--- src/rtl/unsigned_mul_8x8_ha_array_accum.sv ---
// Final accumulation stage of the 8x8 approximate unsigned multiplier.
// Weights the four reduced partial-product rows from the half-adder array and
// sums them over a 3-stage valid/ready pipeline. Sums that need a 17th bit
// saturate to 16'hFFFF, raise ovf, and are counted in sat_count.
module unsigned_mul_8x8_ha_array_accum #(
    parameter int SAT_CNT_W = 8
) (
    input  logic                 clk,
    input  logic                 rst_n,
    input  logic                 in_valid,
    output logic                 in_ready,
    input  logic [8:0]           ha_array_0_t,
    input  logic [6:0]           ha_array_0_b,
    input  logic [8:0]           ha_array_1_t,
    input  logic [6:0]           ha_array_1_b,
    input  logic [8:0]           ha_array_2_t,
    input  logic [6:0]           ha_array_2_b,
    input  logic [8:0]           ha_array_3_t,
    input  logic [6:0]           ha_array_3_b,
    output logic                 out_valid,
    input  logic                 out_ready,
    output logic [15:0]          product,
    output logic                 ovf,
    input  logic                 sat_clr,
    output logic [SAT_CNT_W-1:0] sat_count
);

    // Row inputs gathered into arrays so the per-row logic can be generated.
    logic [8:0] row_t   [4];
    logic [6:0] row_b   [4];
    logic [9:0] row_val [4];

    assign row_t[0] = ha_array_0_t;
    assign row_t[1] = ha_array_1_t;
    assign row_t[2] = ha_array_2_t;
    assign row_t[3] = ha_array_3_t;
    assign row_b[0] = ha_array_0_b;
    assign row_b[1] = ha_array_1_b;
    assign row_b[2] = ha_array_2_b;
    assign row_b[3] = ha_array_3_b;

    // Pipeline state.
    logic                 s1_valid_reg;
    logic [9:0]           s1_row_reg [4];
    logic                 s2_valid_reg;
    logic [12:0]          p01_reg;
    logic [12:0]          p23_reg;
    logic                 s3_valid_reg;
    logic [15:0]          product_reg;
    logic                 ovf_reg;
    logic [SAT_CNT_W-1:0] sat_count_reg;

    // Flow control: a stage moves forward when the next one is empty or moving.
    logic        s1_adv;
    logic        s2_adv;
    logic        s3_adv;
    logic        in_accept;
    logic [12:0] p01_next;
    logic [12:0] p23_next;
    logic [16:0] sum_next;

    assign s3_adv    = s3_valid_reg & out_ready;
    assign s2_adv    = s2_valid_reg & (~s3_valid_reg | s3_adv);
    assign s1_adv    = s1_valid_reg & (~s2_valid_reg | s2_adv);
    assign in_ready  = ~s1_valid_reg | s1_adv;
    assign in_accept = in_valid & in_ready;

    // Row k value: t bits at offset 0, b bits two places higher (row base 2^(2k) applied later).
    // Row pairs combine with a 2-bit shift; the two pair sums then combine with a 4-bit shift.
    assign p01_next = 13'(s1_row_reg[0]) + 13'({s1_row_reg[1], 2'b00});
    assign p23_next = 13'(s1_row_reg[2]) + 13'({s1_row_reg[3], 2'b00});
    assign sum_next = 17'(p01_reg) + 17'({p23_reg, 4'b0000});

    generate
        for (genvar gi = 0; gi < 4; gi++) begin : g_row
            assign row_val[gi] = 10'(row_t[gi]) + {1'b0, row_b[gi], 2'b00};

            // Stage 1 row register: captures this row's value only on accept.
            always_ff @(posedge clk or negedge rst_n) begin
                if (!rst_n) begin
                    s1_row_reg[gi] <= '0;
                end else if (in_accept) begin
                    s1_row_reg[gi] <= row_val[gi];
                end
            end
        end
    endgenerate

    // Stage 1 occupancy.
    always_ff @(posedge clk or negedge rst_n) begin
        if (!rst_n) begin
            s1_valid_reg <= 1'b0;
        end else if (in_accept) begin
            s1_valid_reg <= 1'b1;
        end else if (s1_adv) begin
            s1_valid_reg <= 1'b0;
        end
    end

    // Stage 2: pairwise row sums.
    always_ff @(posedge clk or negedge rst_n) begin
        if (!rst_n) begin
            s2_valid_reg <= 1'b0;
            p01_reg      <= '0;
            p23_reg      <= '0;
        end else if (s1_adv) begin
            s2_valid_reg <= 1'b1;
            p01_reg      <= p01_next;
            p23_reg      <= p23_next;
        end else if (s2_adv) begin
            s2_valid_reg <= 1'b0;
        end
    end

    // Stage 3: final sum with saturation; outputs hold while the consumer stalls.
    always_ff @(posedge clk or negedge rst_n) begin
        if (!rst_n) begin
            s3_valid_reg <= 1'b0;
            product_reg  <= '0;
            ovf_reg      <= 1'b0;
        end else if (s2_adv) begin
            s3_valid_reg <= 1'b1;
            product_reg  <= sum_next[16] ? 16'hFFFF : sum_next[15:0];
            ovf_reg      <= sum_next[16];
        end else if (s3_adv) begin
            s3_valid_reg <= 1'b0;
        end
    end

    // Saturation-event counter: sticks at all-ones, clear has priority.
    always_ff @(posedge clk or negedge rst_n) begin
        if (!rst_n) begin
            sat_count_reg <= '0;
        end else if (sat_clr) begin
            sat_count_reg <= '0;
        end else if (s3_adv && ovf_reg && (sat_count_reg != {SAT_CNT_W{1'b1}})) begin
            sat_count_reg <= sat_count_reg + SAT_CNT_W'(1);
        end
    end

    assign out_valid = s3_valid_reg;
    assign product   = product_reg;
    assign ovf       = ovf_reg;
    assign sat_count = sat_count_reg;

endmodule
--- config.mk ---
export PLATFORM = ihp-sg13g2
export DESIGN_NAME = unsigned_mul_8x8_ha_array_accum
export DESIGN_NICKNAME = d
export VERILOG_FILES = /design/src/rtl/unsigned_mul_8x8_ha_array_accum.sv
export SDC_FILE = /design/constraint.sdc
export NUM_CORES = 1
export LEC_CHECK = 0
export BUFFER_PORTS_ARGS = -buffer_cell sg13g2_buf_4
export CAP_MARGIN = 0
export CORE_ASPECT_RATIO = 2
export CORE_MARGIN = 35
export CORE_UTILIZATION = 30
export DETAILED_ROUTE_END_ITERATION = 8
export GPL_ROUTABILITY_DRIVEN = 1
export PLACE_DENSITY_LB_ADDON = 0.08
export SLEW_MARGIN = 10
export SYNTH_ARGS = -nofsm -noshare
export SYNTH_HDL_FRONTEND = slang
export SYNTH_SLANG_ARGS = --single-unit
--- constraint.sdc ---
create_clock -name clk -period 1.96 [get_ports clk]
set_input_delay 0.196 -clock clk [delete_from_list [all_inputs] [get_ports clk]]
set_output_delay 0.196 -clock clk [all_outputs]
set_load 0.02 [all_outputs]
# After elaboration in Yosys (flattened, before gate mapping)
# Index checks and enable logic that the tools add are counted.
# op_classes
add_sub_neg,8
n_eq_ne,1
n_mux,9
bitwise,10
n_reduce_logical,6
# ops
op,n
$add 9x9->10,4
$add 10x12->13,2
$add 13x17->17,1
$mux 16,1
$mux 8,2
$add 8x1->8 const B,1
$ne 8x8->1 const B,1
$reduce_bool 2->1,4
$mux 1,6
$and 1x1->1,4
$not 1->1,3
$or 1x1->1,3
$logic_and 1x1->1,2
# totals
regBits,94
in_bits,69
out_inout_bits,27
elab_cells,46

# Depth between registers and ports, before layout
# Gate-level depths: netlist (run 1).
# depth
depth_word,8
ltp_mapped,11
ltp_nobuf,7

# Worst setup path before layout (run 1)
# Ideal clock, no wire load.
# synth_path
path_kind,register to register
startpoint,register p23_reg[0]
endpoint,"register product_reg[10], in the netlist product[10]"
setup_ns,0.128
t_arrival_ns,1.317
t_required_ns,1.832
path_slack_ns,0.515
path_stages_with_launch,12
n_path_buf,4
period_less_slack_ns,1.445
path_cell_list,dfrbpq_1 -> nand3_1 -> a221oi_1 -> buf_2 -> or2_1 -> buf_8 -> a221oi_1 -> buf_4 -> and3_1 -> nor3_2 -> buf_8 -> a22oi_1
# synth_via
elab_chain_cells,2
# synth_rtl
item,line_no,text
from (decl),47,logic [12:0] p23_reg;
from (signal assigned),109,p23_reg <= p23_next;
$add 13x17->17,72,"assign sum_next = 17'(p01_reg) + 17'({p23_reg, 4'b0000});"
$mux 16,123,product_reg <= sum_next[16] ? 16'hFFFF : sum_next[15:0];
to (signal assigned),123,
to (decl),49,logic [15:0] product_reg;
# No other way between the ends.
# A chain may end at the register's enable or synchronous reset.

# Worst setup path in the final report (run 1)
# layout_path
startpoint,register p01_reg[4]
endpoint,"register product_reg[13], in the netlist product[13]"
# layout_via
elab_chain_cells,2
# layout_rtl
item,line_no,text
from (decl),46,logic [12:0] p01_reg;
from (signal assigned),108,p01_reg <= p01_next;
$add 13x17->17,72,
$mux 16,123,
# No other way between the ends.

==> impl_metrics.toml, run 1 <==
[status]
outcome = "finished with violations"
failed_checks = "fanout limit"

[cells_and_area]
seq_area_mm2 = 0.004605
fin_nets = 898
areaGrowthSynthToFinish_pct = 20.30
largest_register_ffs = 40
multiInputGateArea_mm2 = 0.005596
fill_cells = 2248
num_antenna_cells = 0
final_core_util_pct = 37.05
drive_above_1_share_pct = 13.87

[synth]
synth-compound-area-share_pct = 14.26
ys.flop_type = "dfrbpq_1"
synthTopCellsByArea = "dfrbpq_1 (43%), xnor2_1 (9.6%), nand2_1 (6.8%)"
yosysTopAreaCell = "dfrbpq_1"
synth_comb_area_leader = "simple AND/OR/NAND/NOR gates"
synth_top_area_share_pct = 43.11
ys_ff_latch = 94
ys_seq_area_share_pct = 43.11
synthXorXnorAreaFrac_pct = 14.00
synthCells = 705
synth_top_cells_by_count = "nand2_1 (100), dfrbpq_1 (94), xnor2_1 (71)"
syn_area_mm2 = 0.01068
yosysMostFrequentCell = "nand2_1"
synth.area.mux_share_pct = 3.228
synth-simple-area-share_pct = 20.89
synth.distinct_cells = 28
syn_nets = 774
avgSynthCellArea_um2 = 15.15
yosysWarnings = 1

[global_route]
grt_pass1_wl_um = 33550
track_usage_pct = 4.305
grt_max_degree = 17
antenna_found_initial = 0
grt_overflow_total = 0
first_global_vias = 5189

[min_path]
min_to = "sat_count[5]"
min_path_cells = 2
min_path_type = "in -> reg"
worstHoldStart = "sat_clr"

[worst_setup_path]
ff2ff_setup_slack_ps = 250
critical_path.slowest_cell = "a221oi_1"
worstPathMaxFanout = 5
r2r_end = "product[13]"
r2r_start = "p01_reg[4]"
required_ps = 2140
slowest_delay_ps = 300
reg2reg_depth = 8
crit_path_cell_trace = "nand3_1 > a221oi_1 > or2_1 > a221oi_1 > buf_1 > o21ai_1 > a221oi_1 > mux2_1"
critPathLaunchType = "register"
worstSetupEndpointType = "register"
cp-startpoint = "p01_reg[4]"
critical_path_arrival_ps = 1890
crit_type = "reg -> reg"
path_common_cell = "a221oi_1"

[route]
drt-vias-per-instance = 5.986
ant_nets = 0
via_count = 4962
dr.first_iter.drc_count = 216
routed_wirelength_um = 21440
firstDrtPassIters = 4
wl_metal3_um = 9626
drc_errors = 0
dr_wl_metal4_um = 266
post_drt_wl_per_cell_um = 25.86
wirelength_metal2_um = 11540

[cts]
cts_sinks = 94
cts_buffer_depth = 2
cts_buffers = 17
hold_buffers = 0
htreeDepth = 4
cts_tree = "done"
root_buffer = "buf_8"
clk_pin_slew_ps = 30
clk_latency_ps = 300

[sta]
maxSlewViolCount = 0
timing.hold.ws_ps = 53.97
worst_slew_pin_slew_ps = 303.3
fin_setup_tns_ps = 0
period_share_pct = 87.20
hold_viol_final = 0
period_needed_ps = 1709
drv_fanout = 1
slew_headroom_pct = 87.90
max_freq_ghz = 0.5851
finalSetupViolCount = 0
rsz0062_at_grt = "false"
finClkSkew_ps = 7.127

[power_and_ir_drop]
ir_drop_mv = 11.29
power_leakage_nw = 1438
p_per_area_mw_per_mm2 = 585.4

[die]
die-area_mm2 = 0.06852
io_pins = 96
core_area_mm2 = 0.03468
die_x_um = 203.4
nWellTaps = 0
row_count = 69
initial_core_util_pct = 30.80
die_h_um = 336.9

[run]
cap_violations = 0

[placement]
numPortBuffers = 95
hpwl_um = 17950
gp_congestion = 0.5224
[kinds of logic after synthesis]
family | count (synthesis)
and+or+nand+nor | 270
AOI/OAI and AO/OA | 152
DFF | 94
muxes | 19
xor gates and xnor gates | 103
buffers and inverters | 67
[per-layer routing]
layer	up-vias	GRT usage (%)	share of wire, %
Metal1	2713	-	-
Metal2	2200	10.70	54
Metal3	49	6.825	45
Metal4	0	0.08293	1.2
Metal5	-	0	0
[per-stage QoR]
step / total power [mW] / setup WS [ps] / instance area, µm² / cells
after floorplan: 5.139 / 515.0 / 10680 / 705
final: 7.523 / 250.8 / 12850 / 829
after global routing: 7.989 / 16.20 / 12850 / 829
after detailed placement: 5.775 / 165.3 / 12090 / 810
after CTS: 7.613 / 156.8 / 12850 / 829
after global placement: 5.743 / 193.6 / 12090 / 810
[cell usage in the layout (no fill, tap or decap)]
cell type | synthesis | final
nand4_1 | 6 | 6
buf_4 | 1 | 96
xnor2_1 | 71 | 71
and2_1 | 16 | 16
a21o_1 | 6 | 6
or3_1 | 2 | 2
buf_16 | 0 | 16
nor3_1 | 20 | 20
nand3b_1 | 3 | 3
nand2_1 | 100 | 100
nor2b_1 | 2 | 2
a221oi_1 | 16 | 16
buf_2 | 7 | 1
a21oi_1 | 43 | 43
xor2_1 | 32 | 32
mux2_1 | 19 | 19
nor4_1 | 3 | 3
nor3_2 | 1 | 1
a22oi_1 | 20 | 20
buf_1 | 25 | 43
nand3_1 | 27 | 27
inv_1 | 32 | 34
and3_1 | 6 | 6
nor2_1 | 55 | 55
o21ai_1 | 67 | 67
dfrbpq_1 | 94 | 94
buf_8 | 2 | 1
nand2b_1 | 14 | 14
or2_1 | 15 | 15
[report_power, final]
part           switching (mW)  internal [mW]
clock network           0.580           1.22
logic                    1.07          0.980
registers               0.357           3.31
[layout make-up]
cell class              count  share of cell area [%]
flip-flops and latches     94                   35.84
repair buffers            140                   13.34
clock buffers              17                   5.832
multi-input cells         544                   43.55
inverters                  32                   1.356
clock inverters             2                 0.08472
[worst max-delay path: cells and delay by family (launching register included)]
family / cells / cell delay, ps
AO/OA/AOI/OAI: 4 / 800
buffers and inverters: 1 / 130
multiplexers: 1 / 140
AND/OR/NAND/NOR: 2 / 310
flip-flops: 1 / 220
[how the worst max path moves through the flow]
stage | endpoint | slack (ps) | cells after the start
2_1_floorplan | product[10] | 520 | 11
3_3_place_gp | product[1] | 190 | 9
3_5_place_dp | product[1] | 170 | 9
4_1_cts | product[1] | 160 | 9
5_1_grt | product[1] | 20 | 9
6_report | product[13] | 250 | 8
[timing repair]
action	in CTS	in global routing
resized for setup	0	1
setup buffers	0	0
endpoints found under the setup margin	0	8
(Power assumes the default switching activity.)
==> run 2, diff against run 1 <==
==> constraint.sdc (replaced) <==
create_clock -name clk -period 1.6 [get_ports clk]
set_input_delay 0.16 -clock clk [delete_from_list [all_inputs] [get_ports clk]]
set_output_delay 0.16 -clock clk [all_outputs]
set_load 0.02 [all_outputs]
==> impl_metrics.toml, run 2 (synthesis gave the netlist of run 1 again) <==
[status]
outcome = "finished with violations"
failed_checks = "fanout limit"

[cells_and_area]
fin_nets = 916
areaGrowthSynthToFinish_pct = 22.39
largest_register_ffs = 40
final_cell_mix = "nand2_1 (99), buf_4 (95), dfrbpq_1 (88)"
drive_above_1_share_pct = 16.29
num_antenna_cells = 0
final_core_util_pct = 37.70
layout_commonest_cell = "nand2_1"
stdcell_count = 847

[worst_setup_path]
worst_path_dominant_cell_family = "compound AO/OA/AOI/OAI gates"
worstPathMaxFanout = 4
critical_path.slowest_cell = "dfrbpq_2"
crit_type = "reg -> reg"
critical_path_arrival_ps = 1650
slowest_delay_ps = 210
critPathLaunchType = "register"
crit_path_cell_trace = "nand3_1 > a221oi_1 > buf_2 > or2_1 > a221oi_1 > buf_2 > o21ai_1 > buf_2 > nand2_2 > a221oi_1"
worstSetupEndpointType = "register"
required_ps = 1760
path_buf_inv = 3

[power_and_ir_drop]
power_leakage_nw = 1425
power_mw = 9.352
p_per_area_mw_per_mm2 = 715.4
ir_drop_mv = 31.97

[die]
die_h_um = 336.9
io_pins = 96
nWellTaps = 0
die-area_mm2 = 0.06852
initial_core_util_pct = 30.80
row_count = 69
core_area_mm2 = 0.03468
die_x_um = 203.4

[route]
post_drt_wl_per_cell_um = 25.53
ant_nets = 0
routed_wirelength_um = 21620
dr_wl_metal4_um = 501
drc_errors = 0
drt-vias-per-instance = 5.923
via_count = 5017
wirelength_metal2_um = 11540
dr.first_iter.drc_count = 185
firstDrtPassIters = 4
wl_metal3_um = 9579

[global_route]
grt_max_degree = 17
first_global_vias = 5186
grt_pass1_wl_um = 33750
antenna_found_initial = 0
grt_overflow_total = 0
track_usage_pct = 4.325

[sta]
worst_slew_pin_slew_ps = 269.9
drv_fanout = 1
hold_viol_final = 0
fin_ws_ps = 106.8
period_needed_ps = 1493
period_share_pct = 93.33
max_freq_ghz = 0.6697
slew_headroom_pct = 89.24
maxSlewViolCount = 0
finClkSkew_ps = 6.291
timing.hold.ws_ps = 48.94
rsz0062_at_grt = "true"
finalSetupViolCount = 0

[cts]
cts_sinks = 94
cts_tree = "done"
root_buffer = "buf_8"
htreeDepth = 4
clk_pin_slew_ps = 30
cts_buffer_depth = 2
cts_buffers = 17
clk_latency_ps = 300

[min_path]
min_path_type = "in -> reg"

[placement]
dp_cells = 820
hpwl_um = 17880
place_worst_setup_slack_ps = -7.514
gp_congestion = 0.5237
numPortBuffers = 95

[run]
cap_violations = 0
run 2: cell types whose count changed in the layout (fill, tap and decap cells not counted), moves of 2 or more:
cell	change
buf_1	+3
dfrbpq_1	-6
dfrbpq_2	+6
buf_8	+2
dlygate4sd3_1	+2
a21oi_2	+2
a21oi_1	-2
buf_2	+12
run 2: worst paths after layout:
kind / startpoint / to / slack [ps] / cells past startpoint
max in group asynchronous: rst_n / s1_row_reg[0] / 1000 / 3
worst max register to register: p23_reg[1] / product[14] / 110 / 10
worst min register to register: p01_reg[3] / p01_reg[3] / 290 / 2
worst min-delay path: ha_array_0_t[0] / s1_row_reg[30] / 50 / 2
min in group asynchronous: rst_n / s1_row_reg[10] / 80 / 1
worst max-delay path: p23_reg[1] / product[14] / 110 / 10
run 2: layer usage:
metal	part of all wire (%)	vias up	GRT usage (%)
Metal5	0	-	0
Metal4	2.3	0	0.1531
Metal3	44	62	6.830
Metal2	53	2202	10.72
Metal1	-	2753	-
run 2: layout make-up:
type,count,area [µm²]
Clock buffer,17,749.3
Clock inverter,2,10.89
Fill cell,2240,21610
Inverter,32,174.2
Multi-Input combinational cell,544,5612
Sequential cell,94,4616
Timing Repair Buffer,158,1911
run 2: timing repair:
item / CTS / global route
resized for setup: 0 / 11
endpoints found under the hold margin: 1 / 1
pin swaps: 1 / 10
setup buffers: 1 / 5
hold buffers: 1 / 1
setup endpoints to repair: 2 / 11
run 2: metrics by stage:
step                      TNS [ps]  instance area, µm²
after floorplan                  0               10680
after global placement           0               12210
final                            0               13070
after global routing        -71.11               13070
after CTS                        0               12990
after detailed placement    -11.91               12210
run 2: power by group:
part	switching, mW	internal (mW)
Combinational	1.35	1.29
Sequential	0.435	4.07
Clock	0.710	1.50
Total	2.49	6.86
run 2: worst register-to-register path, delay by kind of cell (launching register included):
| family | cells | stage delay [ps] |
|---|---|---|
| compound gates | 4 | 520 |
| flops | 1 | 210 |
| simple gates | 3 | 270 |
| buf+inv | 3 | 370 |
==> run 3, diff against run 2 <==
--- a/config.mk
+++ b/config.mk
@@ -8,11 +8,11 @@
 export BUFFER_PORTS_ARGS = -buffer_cell sg13g2_buf_4
 export CAP_MARGIN = 0
 export CORE_ASPECT_RATIO = 2
-export CORE_MARGIN = 35
 export CORE_UTILIZATION = 30
 export DETAILED_ROUTE_END_ITERATION = 8
 export GPL_ROUTABILITY_DRIVEN = 1
 export PLACE_DENSITY_LB_ADDON = 0.08
+export SETUP_SLACK_MARGIN = 0.1
 export SLEW_MARGIN = 10
 export SYNTH_ARGS = -nofsm -noshare
 export SYNTH_HDL_FRONTEND = slang
==> impl_metrics.toml, run 3 (synthesis gave the netlist of run 1 again) <==
[status]
outcome = "finished with violations"
failed_checks = "fanout limit"

[cts]
cts_buffer_depth = 2
root_buffer = "buf_8"
htreeDepth = 4
cts_tree = "done"
cts_buffers = 17
hold_buffers = 0
clk_pin_slew_ps = 30
clk_latency_ps = 300
cts_sinks = 94

[die]
row_count = 70
initial_core_util_pct = 30.36
die_h_um = 301.9
nWellTaps = 0
io_pins = 96
core_area_mm2 = 0.03518
die-area_mm2 = 0.05084
die_x_um = 168.4

[power_and_ir_drop]
p_per_area_mw_per_mm2 = 714.2
power_mw = 9.507
ir_drop_mv = 5.250
power_leakage_nw = 1447

[sta]
max_freq_ghz = 0.6743
slew_headroom_pct = 88.94
period_share_pct = 92.68
period_needed_ps = 1483
timing.hold.ws_ps = 30.39
drv_fanout = 1
hold_viol_final = 0
fin_setup_tns_ps = 0
maxSlewViolCount = 0
worst_slew_pin_slew_ps = 277.4
finClkSkew_ps = 6.111
rsz0062_at_grt = "true"
finalSetupViolCount = 0

[cells_and_area]
areaGrowthSynthToFinish_pct = 24.63
fill_cells = 2257
final_cell_mix = "nand2_1 (98), buf_4 (95), dfrbpq_1 (84)"
layout_commonest_cell = "nand2_1"
final_core_util_pct = 37.84
drive_above_1_share_pct = 16.53
stdcell_count = 871
num_antenna_cells = 0
fin_nets = 940
largest_register_ffs = 40

[route]
routed_wirelength_um = 20120
drt-vias-per-instance = 5.774
ant_nets = 0
drc_errors = 0
via_count = 5029
post_drt_wl_per_cell_um = 23.10
firstDrtPassIters = 4
dr.first_iter.drc_count = 233

[min_path]
min_path_type = "in -> reg"
worstHoldStart = "sat_clr"

[worst_setup_path]
r2r_end = "product[14]"
path_common_cell = "a221oi_1"
slowest_delay_ps = 250
r2r_start = "p01_reg[10]"
ff2ff_setup_slack_ps = 120
path_buf_inv = 2
required_ps = 1760
critical_path_arrival_ps = 1640
worst_path_dominant_cell_family = "simple AND/OR/NAND/NOR gates"
critical_path.slowest_cell = "dfrbpq_1"
worstSetupEndpointType = "register"
crit_path_cell_trace = "nor2_1 > nor4_2 > and2_1 > a221oi_1 > buf_1 > o21ai_1 > buf_2 > nand2_2 > a221oi_1"
critPathLaunchType = "register"
worstPathMaxFanout = 7
cp-startpoint = "p01_reg[10]"
reg2reg_depth = 9
crit_type = "reg -> reg"
path_depth = 9
crit_path_end = "product[14]"

[global_route]
first_global_vias = 5257
grtUsagemetal4_pct = 0.07192
grt_pass1_wl_um = 32590
gr-max-usage-layer = "Metal2"
grt_max_degree = 17
gr-usage-metal2_pct = 15.30
grt_util_metal3_pct = 7.955
grt_overflow_total = 0
track_usage_pct = 5.615
antenna_found_initial = 0

[placement]
hpwl_um = 16530
gp_congestion = 0.5037
numPortBuffers = 95
dp_cells = 834

[run]
cap_violations = 0
[run 3: cell types whose count changed in the layout (fill, tap and decap cells not counted), sizes merged]
cell and change:
buf +26, dlygate4sd3 -2
[run 3: what timing repair did]
action,in CTS,in global routing
endpoints found under the setup margin,14,20
gates resized for setup,8,18
setup buffers,6,12
pin swaps,7,21
[run 3: routing by layer]
metal,vias to the layer above,share of wire (%),routed length [µm]
Metal3,47,40,8006
Metal1,2803,-,-
Metal2,2179,58,11720
Metal5,-,0,0
Metal4,0,1.9,390
[run 3: metrics by stage]
step / area, µm² / setup slack (ps)
floorplan: 10680 / 155.0
global placement: 12280 / 48.47
detailed placement: 12280 / 8.098
CTS: 13120 / 102.8
global route: 13310 / 13.62
finish: 13310 / 117.0
[run 3: report_power, final]
part / internal, mW / switching [mW]
registers: 4.07 / 0.413
clock network: 1.50 / 0.706
logic: 1.39 / 1.42
total: 6.97 / 2.54
[run 3: cell type report]
cell class	instances	area, µm²	share of cell area [%]
multi-input combinational	544	5641	42.37
inverter	32	174.2	1.308
timing repair buffer	182	2114	15.88
clock buffer	17	749.3	5.629
sequential	94	4623	34.73
clock inverter	2	10.89	0.08178
[run 3: worst min-delay path by stage]
stage	slack, ps	endpoint	cells after the start
after floorplan	260	out_valid	0
after global placement	290	product[1]	2
after detailed placement	290	p01_reg[3]	2
after CTS	5	sat_count[6]	2
after global routing	9	sat_count[6]	2
final	30	sat_count[6]	2
